File: src/rtl/pkt_shift_buf_if.sv
// Packet/word bus for pkt_shift_buf: packet input side, word output side and status flags.
// master = packet producer / word consumer, slave = the shift buffer itself.
interface pkt_shift_buf_if #(
  parameter int PKT_W = 64,
  parameter int OUT_W = 8
);
  logic [PKT_W-1:0] din;
  logic             pkt_rec;
  logic             en;
  logic             SPI_en;
  logic [OUT_W-1:0] dout;
  logic             busy;
  logic             pend;
  logic             done;
  logic             ovf;

  modport master (
    output din, pkt_rec, en, SPI_en,
    input  dout, busy, pend, done, ovf
  );

  modport slave (
    input  din, pkt_rec, en, SPI_en,
    output dout, busy, pend, done, ovf
  );
endinterface

File: src/rtl/pkt_shift_buf.sv
// Packet-to-word serializer: an active shift register streams OUT_W-bit words while a
// one-deep shadow register queues the next packet so back-to-back packets have no gap.
module pkt_shift_buf #(
  parameter int PKT_W     = 64,
  parameter int OUT_W     = 8,
  parameter int MSB_FIRST = 1
) (
  input  logic             clk,
  input  logic             rst,
  pkt_shift_buf_if.slave   bus
);

  localparam int N     = PKT_W / OUT_W;
  localparam int CNT_W = $clog2(N + 1);
  localparam logic [CNT_W-1:0] N_CNT = CNT_W'(N);

  typedef enum logic {IDLE, SHIFT} state_t;

  state_t           r_state;
  logic [PKT_W-1:0] r_active;
  logic [PKT_W-1:0] r_shadow;
  logic [CNT_W-1:0] r_cnt;
  logic             r_pend;
  logic             r_done;
  logic             r_ovf;

  logic             w_busy;
  logic             w_adv;
  logic             w_last;
  logic [PKT_W-1:0] w_shifted;
  logic [OUT_W-1:0] w_word;

  assign w_busy = (r_state == SHIFT);
  assign w_adv  = bus.en & bus.SPI_en & w_busy;
  assign w_last = w_adv && (r_cnt == CNT_W'(1));

  // Output word sits at the end the register shifts toward; vacated bits fill with zero.
  generate
    if (MSB_FIRST != 0) begin : g_msb
      assign w_shifted = r_active << OUT_W;
      assign w_word    = r_active[PKT_W-1 -: OUT_W];
    end else begin : g_lsb
      assign w_shifted = r_active >> OUT_W;
      assign w_word    = r_active[OUT_W-1:0];
    end
  endgenerate

  assign bus.dout = (bus.SPI_en && w_busy) ? w_word : '0;
  assign bus.busy = w_busy;
  assign bus.pend = r_pend;
  assign bus.done = r_done;
  assign bus.ovf  = r_ovf;

  always_ff @(posedge clk or negedge rst) begin
    if (!rst) begin
      r_state  <= IDLE;
      r_active <= '0;
      r_shadow <= '0;
      r_cnt    <= '0;
      r_pend   <= 1'b0;
      r_done   <= 1'b0;
      r_ovf    <= 1'b0;
    end else begin
      r_done <= w_last;
      case (r_state)
        IDLE: begin
          if (bus.pkt_rec) begin
            r_active <= bus.din;
            r_cnt    <= N_CNT;
            r_state  <= SHIFT;
          end
        end
        SHIFT: begin
          if (w_last) begin
            // Last word leaves: refill from shadow first, else straight from din, else go idle.
            if (r_pend) begin
              r_active <= r_shadow;
              r_cnt    <= N_CNT;
              if (bus.pkt_rec) r_shadow <= bus.din;
              else             r_pend   <= 1'b0;
            end else if (bus.pkt_rec) begin
              r_active <= bus.din;
              r_cnt    <= N_CNT;
            end else begin
              r_active <= w_shifted;
              r_cnt    <= '0;
              r_state  <= IDLE;
            end
          end else begin
            if (w_adv) begin
              r_active <= w_shifted;
              r_cnt    <= r_cnt - CNT_W'(1);
            end
            if (bus.pkt_rec) begin
              r_shadow <= bus.din;
              r_pend   <= 1'b1;
              if (r_pend) r_ovf <= 1'b1;
            end
          end
        end
        default: r_state <= IDLE;
      endcase
    end
  end

endmodule

File: src/flat_wrapper.sv
// flat-port wrapper written by rule: the top's interface ports become plain ports
module pkt_shift_buf_flat 
#(
  parameter int PKT_W     = 64,
  parameter int OUT_W     = 8,
  parameter int MSB_FIRST = 1
)
  (clk, rst, bus_din, bus_pkt_rec, bus_en, bus_SPI_en, bus_dout, bus_busy, bus_pend, bus_done, bus_ovf);
  pkt_shift_buf_if #(.PKT_W(PKT_W), .OUT_W(OUT_W)) bus_i ();
  input  logic clk;
  input  logic rst;
  input wire logic [$bits(bus_i.din)-1:0] bus_din;
  input wire logic [$bits(bus_i.pkt_rec)-1:0] bus_pkt_rec;
  input wire logic [$bits(bus_i.en)-1:0] bus_en;
  input wire logic [$bits(bus_i.SPI_en)-1:0] bus_SPI_en;
  output wire logic [$bits(bus_i.dout)-1:0] bus_dout;
  output wire logic [$bits(bus_i.busy)-1:0] bus_busy;
  output wire logic [$bits(bus_i.pend)-1:0] bus_pend;
  output wire logic [$bits(bus_i.done)-1:0] bus_done;
  output wire logic [$bits(bus_i.ovf)-1:0] bus_ovf;
  assign bus_i.din = bus_din;
  assign bus_i.pkt_rec = bus_pkt_rec;
  assign bus_i.en = bus_en;
  assign bus_i.SPI_en = bus_SPI_en;
  assign bus_dout = bus_i.dout;
  assign bus_busy = bus_i.busy;
  assign bus_pend = bus_i.pend;
  assign bus_done = bus_i.done;
  assign bus_ovf = bus_i.ovf;
  pkt_shift_buf #(.PKT_W(PKT_W), .OUT_W(OUT_W), .MSB_FIRST(MSB_FIRST)) u_core (.clk(clk), .rst(rst), .bus(bus_i));
endmodule
File: config.mk
export PLATFORM = ihp-sg13g2
export DESIGN_NAME = pkt_shift_buf_flat
export DESIGN_NICKNAME = d
export VERILOG_FILES = /design/src/rtl/pkt_shift_buf_if.sv /design/src/rtl/pkt_shift_buf.sv /design/src/flat_wrapper.sv
export SDC_FILE = /design/constraint.sdc
export NUM_CORES = 1
export LEC_CHECK = 0
export BUFFER_PORTS_ARGS = -buffer_cell sg13g2_buf_2
export CORE_MARGIN = 20
export CORE_UTILIZATION = 25
export CTS_BUF_LIST = sg13g2_buf_2 sg13g2_buf_4 sg13g2_buf_8
export DETAILED_ROUTE_END_ITERATION = 10
export GPL_TIMING_DRIVEN = 0
export HOLD_SLACK_MARGIN = 0.15
export SYNTH_ARGS = -nofsm -noshare
export SYNTH_HDL_FRONTEND = slang
export SYNTH_SLANG_ARGS = --single-unit
File: constraint.sdc
create_clock -name clk -period 1.4 [get_ports clk]
set_input_delay 0.14 -clock clk [delete_from_list [all_inputs] [get_ports clk]]
set_output_delay 0.14 -clock clk [all_outputs]
set_load 0.02 [all_outputs]
==> results.ini, run 1 <==
[synth]
synth_most_common_cell = dfrbpq_1
synth_fp_nets = 862
synth_xor_area_share_pct = 0.219
synth_common_cells = dfrbpq_1, o21ai_1, inv_1, a21oi_1, mux2_1
synth_largest_area_cell = dfrbpq_1
avgSynthCellArea_um2 = 16.8
synth.area.top_cells = dfrbpq_1, mux2_1, o21ai_1
yosysUniqueCellTypes = 25
yosys.area_share.simple_pct = 11.4
yosys.area.top_type_share_pct = 50.2
synth-seq-area-share_pct = 50.2
yosys_register_bits = 136
synth_mux_area_share_pct = 8.74
synth_comb_area_leader = compound AO/OA/AOI/OAI gates
yosysWarningCount = 1
synth_flop_cell = dfrbpq_1
synth_area_mm2 = 0.0133
synth_compound_gate_area_share_pct = 20.4
synthCells = 793

[sta]
setup_violations = 0
fmax_ghz = 0.749
skew_ns = 0.00702
rsz0062_at_grt = false
slew-limit-headroom_pct = 89.6
report.final.slew_viol_count = 0
drv_fanout = 1
hold_viol_final = 0
fin_crit_sh_pct = 95.3
min_period_ns = 1.33
fin_hold_ws_ns = 0.175
worst_slew_pin_slew_ns = 0.262

[floorplanning]
ios = 81
die_y_um = 271
core_mm2 = 0.0521
dieArea_mm2 = 0.0732
taps = 0
fp.dieW_um = 271
row_count = 60
start_util_pct = 25.5

[worst_setup_path]
endpoint_kind = register
path_max_fanout = 8
cpMaxStageDelayCell = dlygate4sd3_1
crit_chain = dlygate4sd3_1, buf_2, nand2_1, nor4_1, nor2_1, buf_4, buf_8, buf_4, buf_2, mux2_1
slowest_delay_ns = 0.36
crit_required_ns = 1.57
startpoint_type = input pin
crit_type = in -> reg
cp.arrival_ns = 1.51

[clock_tree]
htreeDepth = 5
cts_made_buffers = 49
clock_latency_ns = 0.30
cts_root_buffer = buf_8
cts_tree = built
cts_buffer_depth = 3
clkTransAtPathRegs_ns = 0.02
cts_sinks = 136

[place]
dp.cells = 960
place_congestion = 0.496
dp_hpwl_um = 26800
port_buffers = 80

[detailed_routing]
drt-initial-drc-count = 419
vias = 7174
ant_nets = 0
drc = 0
first_pass_iters = 5
vias_per_cell = 6.61
wl_per_cell_um = 32.5
drt-total-wl_um = 35300

[pwr]
p_per_area_mw_per_mm2 = 704
power.total_uw = 12100
peakVddDrop_mv = 11.4
power_leakage_uw = 2.31

[flow_run]
cap_violations = 0

[final_layout]
fillers = 3383
fin_nets = 1148
drive_gt1_share_pct = 18.9
multi_input_comb_area_mm2 = 0.00541
num_antenna_cells = 0
final_cells = 1085
regArea_mm2 = 0.00666
syn2layout_area_growth_pct = 29.5

[run_status]
failed_checks = fanout limit
status = finished, violations left

[global_routing]
antenna_found_initial = 0
grt_pass1_wl_um = 53100
grt.overflow.total = 0
grt_use_total_pct = 6.31
grt_pass1_vias = 7343
grt_max_degree = 17

[min_path]
min_path_type = in -> reg

-- cells by family (layout without fill, tap and decap cells) --
kind of cell | after synthesis | count (layout)
compound gates | 266 | 266
xor+xnor | 2 | 2
buf+inv | 155 | 447
flops | 136 | 136
mux | 64 | 64
simple gates | 170 | 170
-- flip-flops by register name, summed over array words and instances, names as in the netlist --
name and count:
u_core.bus.busy 1, u_core.bus.pend 1, u_core.r_cnt 4, u_core.bus.done 1, u_core.bus.ovf 1, u_core.r_active 64, u_core.r_shadow 64
-- final cells by class --
class / instances / share of cell area, %
clock inverter: 8 / 0.253
inverter: 83 / 2.70
sequential: 136 / 38.7
timing repair buffer: 236 / 15.7
clock buffer: 49 / 6.72
multi-input combinational: 502 / 31.5
buffer: 71 / 4.47
-- worst max-delay path: cells and delay by family --
| family | cells | cell delay (ns) |
|---|---|---|
| buffers and inverters | 6 | 0.88 |
| multiplexers | 1 | 0.17 |
| AND/OR/NAND/NOR | 3 | 0.31 |
-- layer usage --
| layer | share of wire (%) | vias to the layer above | routed length [um] | track usage (%) |
|---|---|---|---|---|
| Metal1 | - | 3500 | - | - |
| Metal5 | 0.017 | - | 6 | 0 |
| Metal4 | 5.4 | 2 | 1910 | 0.166 |
| Metal2 | 48 | 3372 | 17100 | 15.2 |
| Metal3 | 46 | 300 | 16300 | 10.4 |
-- cells in the final DEF (no fill, tap or decap) --
master,synthesis,routed
a22oi_1,56,56
dfrbpq_1,136,135
nor4_1,2,2
buf_8,5,65
nor2_1,6,6
inv_1,82,90
nand3b_1,8,8
mux2_1,64,64
and2_2,0,1
nand2b_1,61,61
nor2b_1,2,2
buf_1,34,88
nor3_1,23,23
xnor2_1,2,2
a21oi_1,77,77
nand4_1,2,2
or3_1,1,1
buf_2,18,114
inv_8,1,1
or2_1,1,1
buf_4,15,23
dlygate4sd3_1,0,66
nand2_1,30,30
dfrbpq_2,0,1
o21ai_1,98,98
and2_1,11,10
nand3_1,23,23
a221oi_1,35,35
-- metrics by stage --
stage / setup slack [ns] / utilization (%) / area (um2) / setup TNS, ns
final: 0.0655 / 33.0 / 17200 / 0
after global routing: 0.00900 / 33.0 / 17200 / 0
after CTS: -0.00689 / 32.7 / 17000 / -0.0160
after detailed placement: -0.507 / 28.1 / 14600 / -25.91
after global placement: -0.723 / 26.9 / 14000 / -90.84
after floorplan: 0.270 / - / 13300 / 0
-- what timing repair did --
item | in CTS | in global routing
pin swaps | 3 | 3
hold endpoints to repair | 129 | 2
setup endpoints to repair | 123 | 113
gates resized for setup | 36 | 29
hold buffers | 65 | 1
setup buffers | 0 | 3
-- worst paths after layout --
path	start	to	slack, ns	depth (start not counted)
worst min-delay path	bus_pkt_rec	u_core.bus.ovf	0.18	4
worst max register to register	u_core.bus.busy	u_core.r_active[1]	0.07	12
worst max-delay path	bus_SPI_en	u_core.r_shadow[57]	0.07	10
min in group asynchronous	rst	u_core.r_shadow[14]	0.20	2
max in group asynchronous	rst	u_core.r_shadow[42]	0.55	4
worst min register to register	u_core.bus.ovf	u_core.bus.ovf	0.29	2
-- report_power, final --
part           internal (uW)  switching [uW]
Clock                   2570            1350
Sequential              6180             241
Combinational            859             909
Total                   9610            2500
No activity file was read; power rests on OpenSTA's default activity.
==> run 2: changes to the inputs <==
==> constraint.sdc (replaced) <==
create_clock -name clk -period 1.4 [get_ports clk]
set_input_delay 0.14 -clock clk [delete_from_list [all_inputs] [get_ports clk]]
set_output_delay 0.14 -clock clk [all_outputs]
set_load 0.01 [all_outputs]
==> results.ini, run 2 (synthesis gave the netlist of run 1 again) <==
[run_status]
failed_checks = fanout limit  ; unchanged
status = finished, violations left  ; unchanged

[floorplanning]
ios = 81  ; unchanged
dieArea_mm2 = 0.0732  ; unchanged
row_count = 60  ; unchanged
start_util_pct = 25.5  ; unchanged
core_mm2 = 0.0521  ; unchanged
fp.dieW_um = 271  ; unchanged
taps = 0  ; unchanged
die_y_um = 271  ; unchanged

[worst_setup_path]
r2r_start = u_core.bus.busy  ; unchanged
startpoint = bus_SPI_en  ; unchanged
endpoint_kind = register  ; unchanged
cp.arrival_ns = 1.51  ; about the same
path_max_fanout = 8  ; unchanged
startpoint_type = input pin  ; unchanged
crit_chain = buf_2, dlygate4sd3_1, nand2_1, nor4_1, nor2_1, buf_4, buf_8, buf_4, buf_2, mux2_1  ; was dlygate4sd3_1, buf_2, nand2_1, nor4_1, nor2_1, buf_4, buf_8, buf_4, buf_2, mux2_1
crit_required_ns = 1.57  ; about the same
crit_type = in -> reg  ; unchanged
cpMaxStageDelayCell = dlygate4sd3_1  ; unchanged
slowest_delay_ns = 0.38  ; was 0.36 ns
rr_worst_depth = 10  ; was 12

[detailed_routing]
first_pass_iters = 5  ; unchanged
ant_nets = 0  ; unchanged
drt-total-wl_um = 35200  ; was 35300 um
drc = 0  ; unchanged
vias = 7154  ; was 7174
drt-initial-drc-count = 359  ; was 419
vias_per_cell = 6.61  ; about the same
wl_per_cell_um = 32.5  ; about the same

[place]
port_buffers = 80  ; unchanged
place_congestion = 0.496  ; unchanged
dp_hpwl_um = 26800  ; unchanged
dp.cells = 960  ; unchanged
placed_area_mm2 = 0.0146  ; unchanged
pre_cts_slack_ns = -0.507  ; unchanged

[final_layout]
fin_nets = 1146  ; was 1148
syn2layout_area_growth_pct = 28.9  ; was 29.5%
top_regs = u_core.r_active (64), u_core.r_shadow (64), u_core.r_cnt (4)  ; unchanged
num_antenna_cells = 0  ; unchanged
final_common_cell = dfrbpq_1  ; unchanged
final_cells = 1083  ; was 1085
drive_gt1_share_pct = 18.7  ; was 18.9%
fin_area_mm2 = 0.0171  ; was 0.0172 mm2
fillers = 3392  ; was 3383
mostFrequentLayoutCells = dfrbpq_1, buf_2, o21ai_1  ; unchanged

[sta]
fin_tns_setup_ns = 0  ; unchanged
slew-limit-headroom_pct = 89.5  ; was 89.6%
report.final.slew_viol_count = 0  ; unchanged
drv_fanout = 1  ; unchanged
setup_violations = 0  ; unchanged
fmax_ghz = 0.748  ; was 0.749 GHz
rsz0062_at_grt = false  ; unchanged
min_period_ns = 1.34  ; was 1.33 ns
layout_setup_ws_ns = 0.0628  ; was 0.0655 ns
hold_viol_final = 0  ; unchanged
worst_slew_pin_slew_ns = 0.264  ; was 0.262 ns
fin_crit_sh_pct = 95.5  ; was 95.3%
skew_ns = 0.00743  ; was 0.00702 ns

[flow_run]
cap_violations = 0  ; unchanged

[clock_tree]
htreeDepth = 5  ; unchanged
cts_buffer_depth = 3  ; unchanged
clock_latency_ns = 0.30  ; about the same
cts_root_buffer = buf_8  ; unchanged
clkTransAtPathRegs_ns = 0.02  ; about the same
cts_made_buffers = 49  ; unchanged
cts_tree = built  ; unchanged
cts_sinks = 136  ; unchanged

[global_routing]
grt.overflow.total = 0  ; unchanged
grt_pass1_wl_um = 53200  ; was 53100 um
antenna_found_initial = 0  ; unchanged
grt_pass1_vias = 7340  ; was 7343
grt_max_degree = 17  ; unchanged
grt_use_total_pct = 6.32  ; was 6.31%

[min_path]
holdPathStages = 4  ; unchanged
min_path_type = in -> reg  ; unchanged
worstHoldStart = bus_pkt_rec  ; unchanged

[pwr]
peakVddDrop_mv = 11.3  ; was 11.4 mV
power_leakage_uw = 2.31  ; about the same
power.total_uw = 12100  ; about the same
p_per_area_mw_per_mm2 = 705  ; was 704 mW/mm2

==> run 2: per-stage QoR <==
step                hold WS, ns  utilization (%)
floorplan                 0.237                -
global placement          0.275             26.9
detailed placement        0.281             28.1
CTS                       0.156             32.7
global route              0.176             32.8
finish                    0.174             32.8
==> run 2: layout make-up <==
| cell class | instances | area (um2) | area share (%) |
|---|---|---|---|
| clock inverters | 8 | 43.5 | 0.254 |
| flip-flops and latches | 136 | 6660 | 38.9 |
| repair buffers | 234 | 2620 | 15.3 |
| multi-input cells | 502 | 5410 | 31.6 |
| plain buffers | 71 | 760 | 4.44 |
| clock buffers | 49 | 1160 | 6.75 |
| inverters | 83 | 464 | 2.71 |
==> run 2: final timing paths <==
check | slack [ns] | endpoint
max | 0.06 | u_core.r_shadow[57]
max reg2reg | 0.07 | u_core.r_active[62]
min | 0.17 | u_core.bus.ovf
max in group asynchronous | 0.55 | u_core.r_shadow[49]
min in group asynchronous | 0.21 | u_core.r_shadow[14]
min reg2reg | 0.29 | u_core.bus.ovf
==> run 2: worst max-delay path: cells and delay by family <==
family                 cells  cell delay (ns)
buffers and inverters      6             0.87
muxes                      1             0.17
and+or+nand+nor            3             0.33
==> run 2: timing repair <==
action                                  CTS  global route
pin swaps                                 3             5
resized for setup                        35            20
setup buffers                             0             1
endpoints found under the setup margin  123           108
hold endpoints to repair                129             0
hold buffers                             66             0
==> run 2: routing by layer <==
metal | track usage (%) | part of all wire (%) | vias up | wire length (um)
Metal1 | - | - | 3493 | -
Metal2 | 15.2 | 49 | 3355 | 17100
Metal3 | 10.4 | 46 | 304 | 16300
Metal4 | 0.142 | 5.0 | 2 | 1750
Metal5 | 0 | 0.0028 | - | 1
==> run 2: power breakdown <==
part           internal [uW]  switching (uW)
Clock                   2570            1340
Combinational            842             887
Sequential              6180             242
Total                   9600            2470
==> run 3: changes to the inputs <==
--- a/config.mk
+++ b/config.mk
@@ -5,6 +5,7 @@
 export SDC_FILE = /design/constraint.sdc
 export NUM_CORES = 1
 export LEC_CHECK = 0
+export ABC_AREA = 1
 export BUFFER_PORTS_ARGS = -buffer_cell sg13g2_buf_2
 export CORE_MARGIN = 20
 export CORE_UTILIZATION = 25
==> results.ini, run 3 <==
[run_status]
status = finished, violations left  ; unchanged
failed_checks = fanout limit  ; unchanged

[synth]
synthCells = 1005  ; was 793
synth_most_common_cell = nand2_1  ; was dfrbpq_1
yosys.area.top_type_share_pct = 45.8  ; was 50.2%
yosysUniqueCellTypes = 24  ; was 25
yosys_register_bits = 136  ; unchanged
synth-seq-area-share_pct = 45.8  ; was 50.2%
synth_fp_nets = 1074  ; was 862
synth_common_cells = nand2_1, dfrbpq_1, nand2b_1, nand4_1, nand3b_1  ; was dfrbpq_1, o21ai_1, inv_1, a21oi_1, mux2_1
synth.area.top_cells = dfrbpq_1, nand2_1, nand3b_1  ; was dfrbpq_1, mux2_1, o21ai_1
avgSynthCellArea_um2 = 14.5  ; was 16.8 um2
yosysWarningCount = 1  ; unchanged
synth_largest_area_cell = dfrbpq_1  ; unchanged
synth_flop_cell = dfrbpq_1  ; unchanged
synth_area_mm2 = 0.0145  ; was 0.0133 mm2

[sta]
setup_violations = 0  ; unchanged
drv_fanout = 1  ; unchanged
worst_slew_pin_slew_ns = 0.336  ; was 0.264 ns
fin_tns_setup_ns = 0  ; unchanged
min_period_ns = 1.34  ; about the same
rsz0062_at_grt = true  ; was false
slew-limit-headroom_pct = 86.6  ; was 89.5%
fmax_ghz = 0.746  ; was 0.748 GHz
report.final.slew_viol_count = 0  ; unchanged
fin_crit_sh_pct = 95.7  ; was 95.5%
skew_ns = 0.00919  ; was 0.00743 ns
hold_viol_final = 0  ; unchanged

[pwr]
power_leakage_uw = 2.52  ; was 2.31 uW
p_per_area_mw_per_mm2 = 618  ; was 705 mW/mm2
p_clk_share_pct = 33.7  ; was 32.5%
switching_share_pct = 20.0  ; was 20.5%
combPwrFrac_pct = 14.0  ; was 14.3%
power.total_uw = 11700  ; was 12100 uW
peakVddDrop_mv = 10.5  ; was 11.3 mV
pwr-share-seq_pct = 52.3  ; was 53.2%
switchingPower_uw = 2350  ; was 2470 uW
intPower_uw = 9360  ; was 9600 uW

[worst_setup_path]
path_depth = 12  ; was 10
crit_type = reg -> reg  ; was in -> reg
critical-path-top-delay-family = buffers and inverters  ; unchanged
path_max_fanout = 8  ; unchanged
startpoint_type = register  ; was input pin
crit_required_ns = 1.59  ; was 1.57 ns
endpoint_kind = register  ; unchanged
cp.arrival_ns = 1.53  ; was 1.51 ns
slowest_delay_ns = 0.21  ; was 0.38 ns
crit_chain = buf_1, nand2_1, buf_4, buf_4, buf_4, buf_4, buf_8, nand3b_1, nand2_1, nand2_1, nand3_1, nand2_1  ; was buf_2, dlygate4sd3_1, nand2_1, nor4_1, nor2_1, buf_4, buf_8, buf_4, buf_2, mux2_1
cp_num_buf_inv = 6  ; unchanged
rr_worst_depth = 12  ; was 10
cpMaxStageDelayCell = dfrbpq_2  ; was dlygate4sd3_1

[detailed_routing]
drc = 0  ; unchanged
ant_nets = 0  ; unchanged
drt-initial-drc-count = 442  ; was 359
wl_per_cell_um = 30.0  ; was 32.5 um
vias = 8094  ; was 7154
wl_metal3_um = 18600  ; was 16300 um
vias_per_cell = 6.10  ; was 6.61
route.metal4.wl_um = 1780  ; was 1750 um
drt-total-wl_um = 39800  ; was 35200 um
metal2_length_um = 19400  ; was 17100 um
first_pass_iters = 5  ; unchanged

[global_routing]
grt_pass1_wl_um = 60300  ; was 53200 um
antenna_found_initial = 0  ; unchanged
grt_use_total_pct = 6.59  ; was 6.32%
grt_pass1_vias = 8452  ; was 7340
grt_max_degree = 17  ; unchanged
grt.overflow.total = 0  ; unchanged

[final_layout]
drive_gt1_share_pct = 19.9  ; was 18.7%
mostFrequentLayoutCells = nand2_1, dfrbpq_1, buf_2  ; was dfrbpq_1, buf_2, o21ai_1
multi_input_comb_area_mm2 = 0.00660  ; was 0.00541 mm2
syn2layout_area_growth_pct = 30.3  ; was 28.9%
num_antenna_cells = 0  ; unchanged
fillers = 3820  ; was 3392
top_regs = u_core.r_active (64), u_core.r_shadow (64), u_core.r_cnt (4)  ; unchanged
final_common_cell = nand2_1  ; was dfrbpq_1
fin_util_pct = 33.0  ; was 32.8%
regArea_mm2 = 0.00666  ; unchanged
fin_nets = 1389  ; was 1146

[min_path]
holdPathStages = 4  ; unchanged
min_path_type = in -> reg  ; unchanged

[floorplanning]
taps = 0  ; unchanged
die_y_um = 281  ; was 271 um
dieArea_mm2 = 0.0790  ; was 0.0732 mm2
row_count = 63  ; was 60
ios = 81  ; unchanged
fp.dieW_um = 281  ; was 271 um
start_util_pct = 25.3  ; was 25.5%
core_mm2 = 0.0574  ; was 0.0521 mm2

[clock_tree]
clock_latency_ns = 0.31  ; was 0.30 ns
cts_tree = built  ; unchanged
htreeDepth = 5  ; unchanged
cts_buffer_depth = 3  ; unchanged
cts_sinks = 136  ; unchanged
clkTransAtPathRegs_ns = 0.03  ; was 0.02 ns
cts_made_buffers = 49  ; unchanged
cts_root_buffer = buf_8  ; unchanged

[flow_run]
cap_violations = 0  ; unchanged

[place]
place_congestion = 0.512  ; was 0.496
dp_hpwl_um = 30800  ; was 26800 um
port_buffers = 79  ; was 80

run 3: routing by layer:
metal / global-route usage, % / share of wire [%] / vias up
Metal3: 11.1 / 47 / 270
Metal4: 0.309 / 4.5 / 9
Metal5: 0 / 0.18 / -
Metal1: - / - / 4075
Metal2: 15.4 / 49 / 3740
run 3: worst reg2reg max path, stage by stage, from the launching register on:
cell	delay, ns
dfrbpq_2	0.21
buf_1	0.09
nand2_1	0.04
buf_4	0.11
buf_4	0.11
buf_4	0.12
buf_4	0.12
buf_8	0.09
nand3b_1	0.08
nand2_1	0.06
nand2_1	0.07
nand3_1	0.06
nand2_1	0.05
run 3: cell families (layout without fill, tap and decap cells):
logic type	Yosys count	in the layout	share of synthesized area [%]
compound gates	108	108	7.20
buf+inv	128	449	8.89
simple gates	632	632	38.0
xor+xnor	1	1	0.0998
flops	136	136	45.8
run 3: worst paths after layout:
check	from	to	slack (ns)
worst max-delay path	u_core.bus.busy	u_core.r_active[55]	0.06
worst min-delay path	bus_pkt_rec	u_core.r_shadow[63]	0.19
worst max register to register	u_core.bus.busy	u_core.r_active[55]	0.06
worst min register to register	u_core.r_shadow[42]	u_core.r_shadow[42]	0.28
max in group asynchronous	rst	u_core.r_active[29]	0.41
min in group asynchronous	rst	u_core.r_shadow[0]	0.36
run 3: power by group through the flow:
| stage | Sequential [uW] | Combinational, uW | Clock [uW] |
|---|---|---|---|
| finish | 6120 | 1640 | 3940 |
| global route | 6160 | 1810 | 4140 |
| CTS | 6120 | 1590 | 3950 |
| detailed placement | 6150 | 1430 | 0 |
| global placement | 6170 | 1330 | 0 |
| floorplan | 6090 | 959 | 0 |
run 3: timing repair:
item	4_1_cts	5_1_grt
hold buffers	66	0
gates resized for setup	60	49
pin swaps	3	12
cloned	0	0
setup endpoints to repair	132	124
setup buffers	6	9
endpoints found under the hold margin	132	0
run 3: final cells by class:
cell class,instances,share of cell area (%)
Buffer,87,5.80
Inverter,40,1.19
Clock inverter,8,0.230
Timing Repair Buffer,265,16.7
Multi-Input combinational cell,741,34.8
Sequential cell,136,35.2
Clock buffer,49,6.10
run 3: per-stage QoR:
stage / setup slack [ns] / hold WS, ns / instance area (um2) / instances
floorplan: 0.309 / 0.237 / 14500 / 1005
global placement: -0.766 / 0.273 / 15300 / 1084
detailed placement: -0.653 / 0.276 / 16000 / 1189
CTS: 0.00197 / 0.179 / 18600 / 1318
global route: -0.0400 / 0.189 / 18900 / 1326
finish: 0.0595 / 0.194 / 18900 / 1326
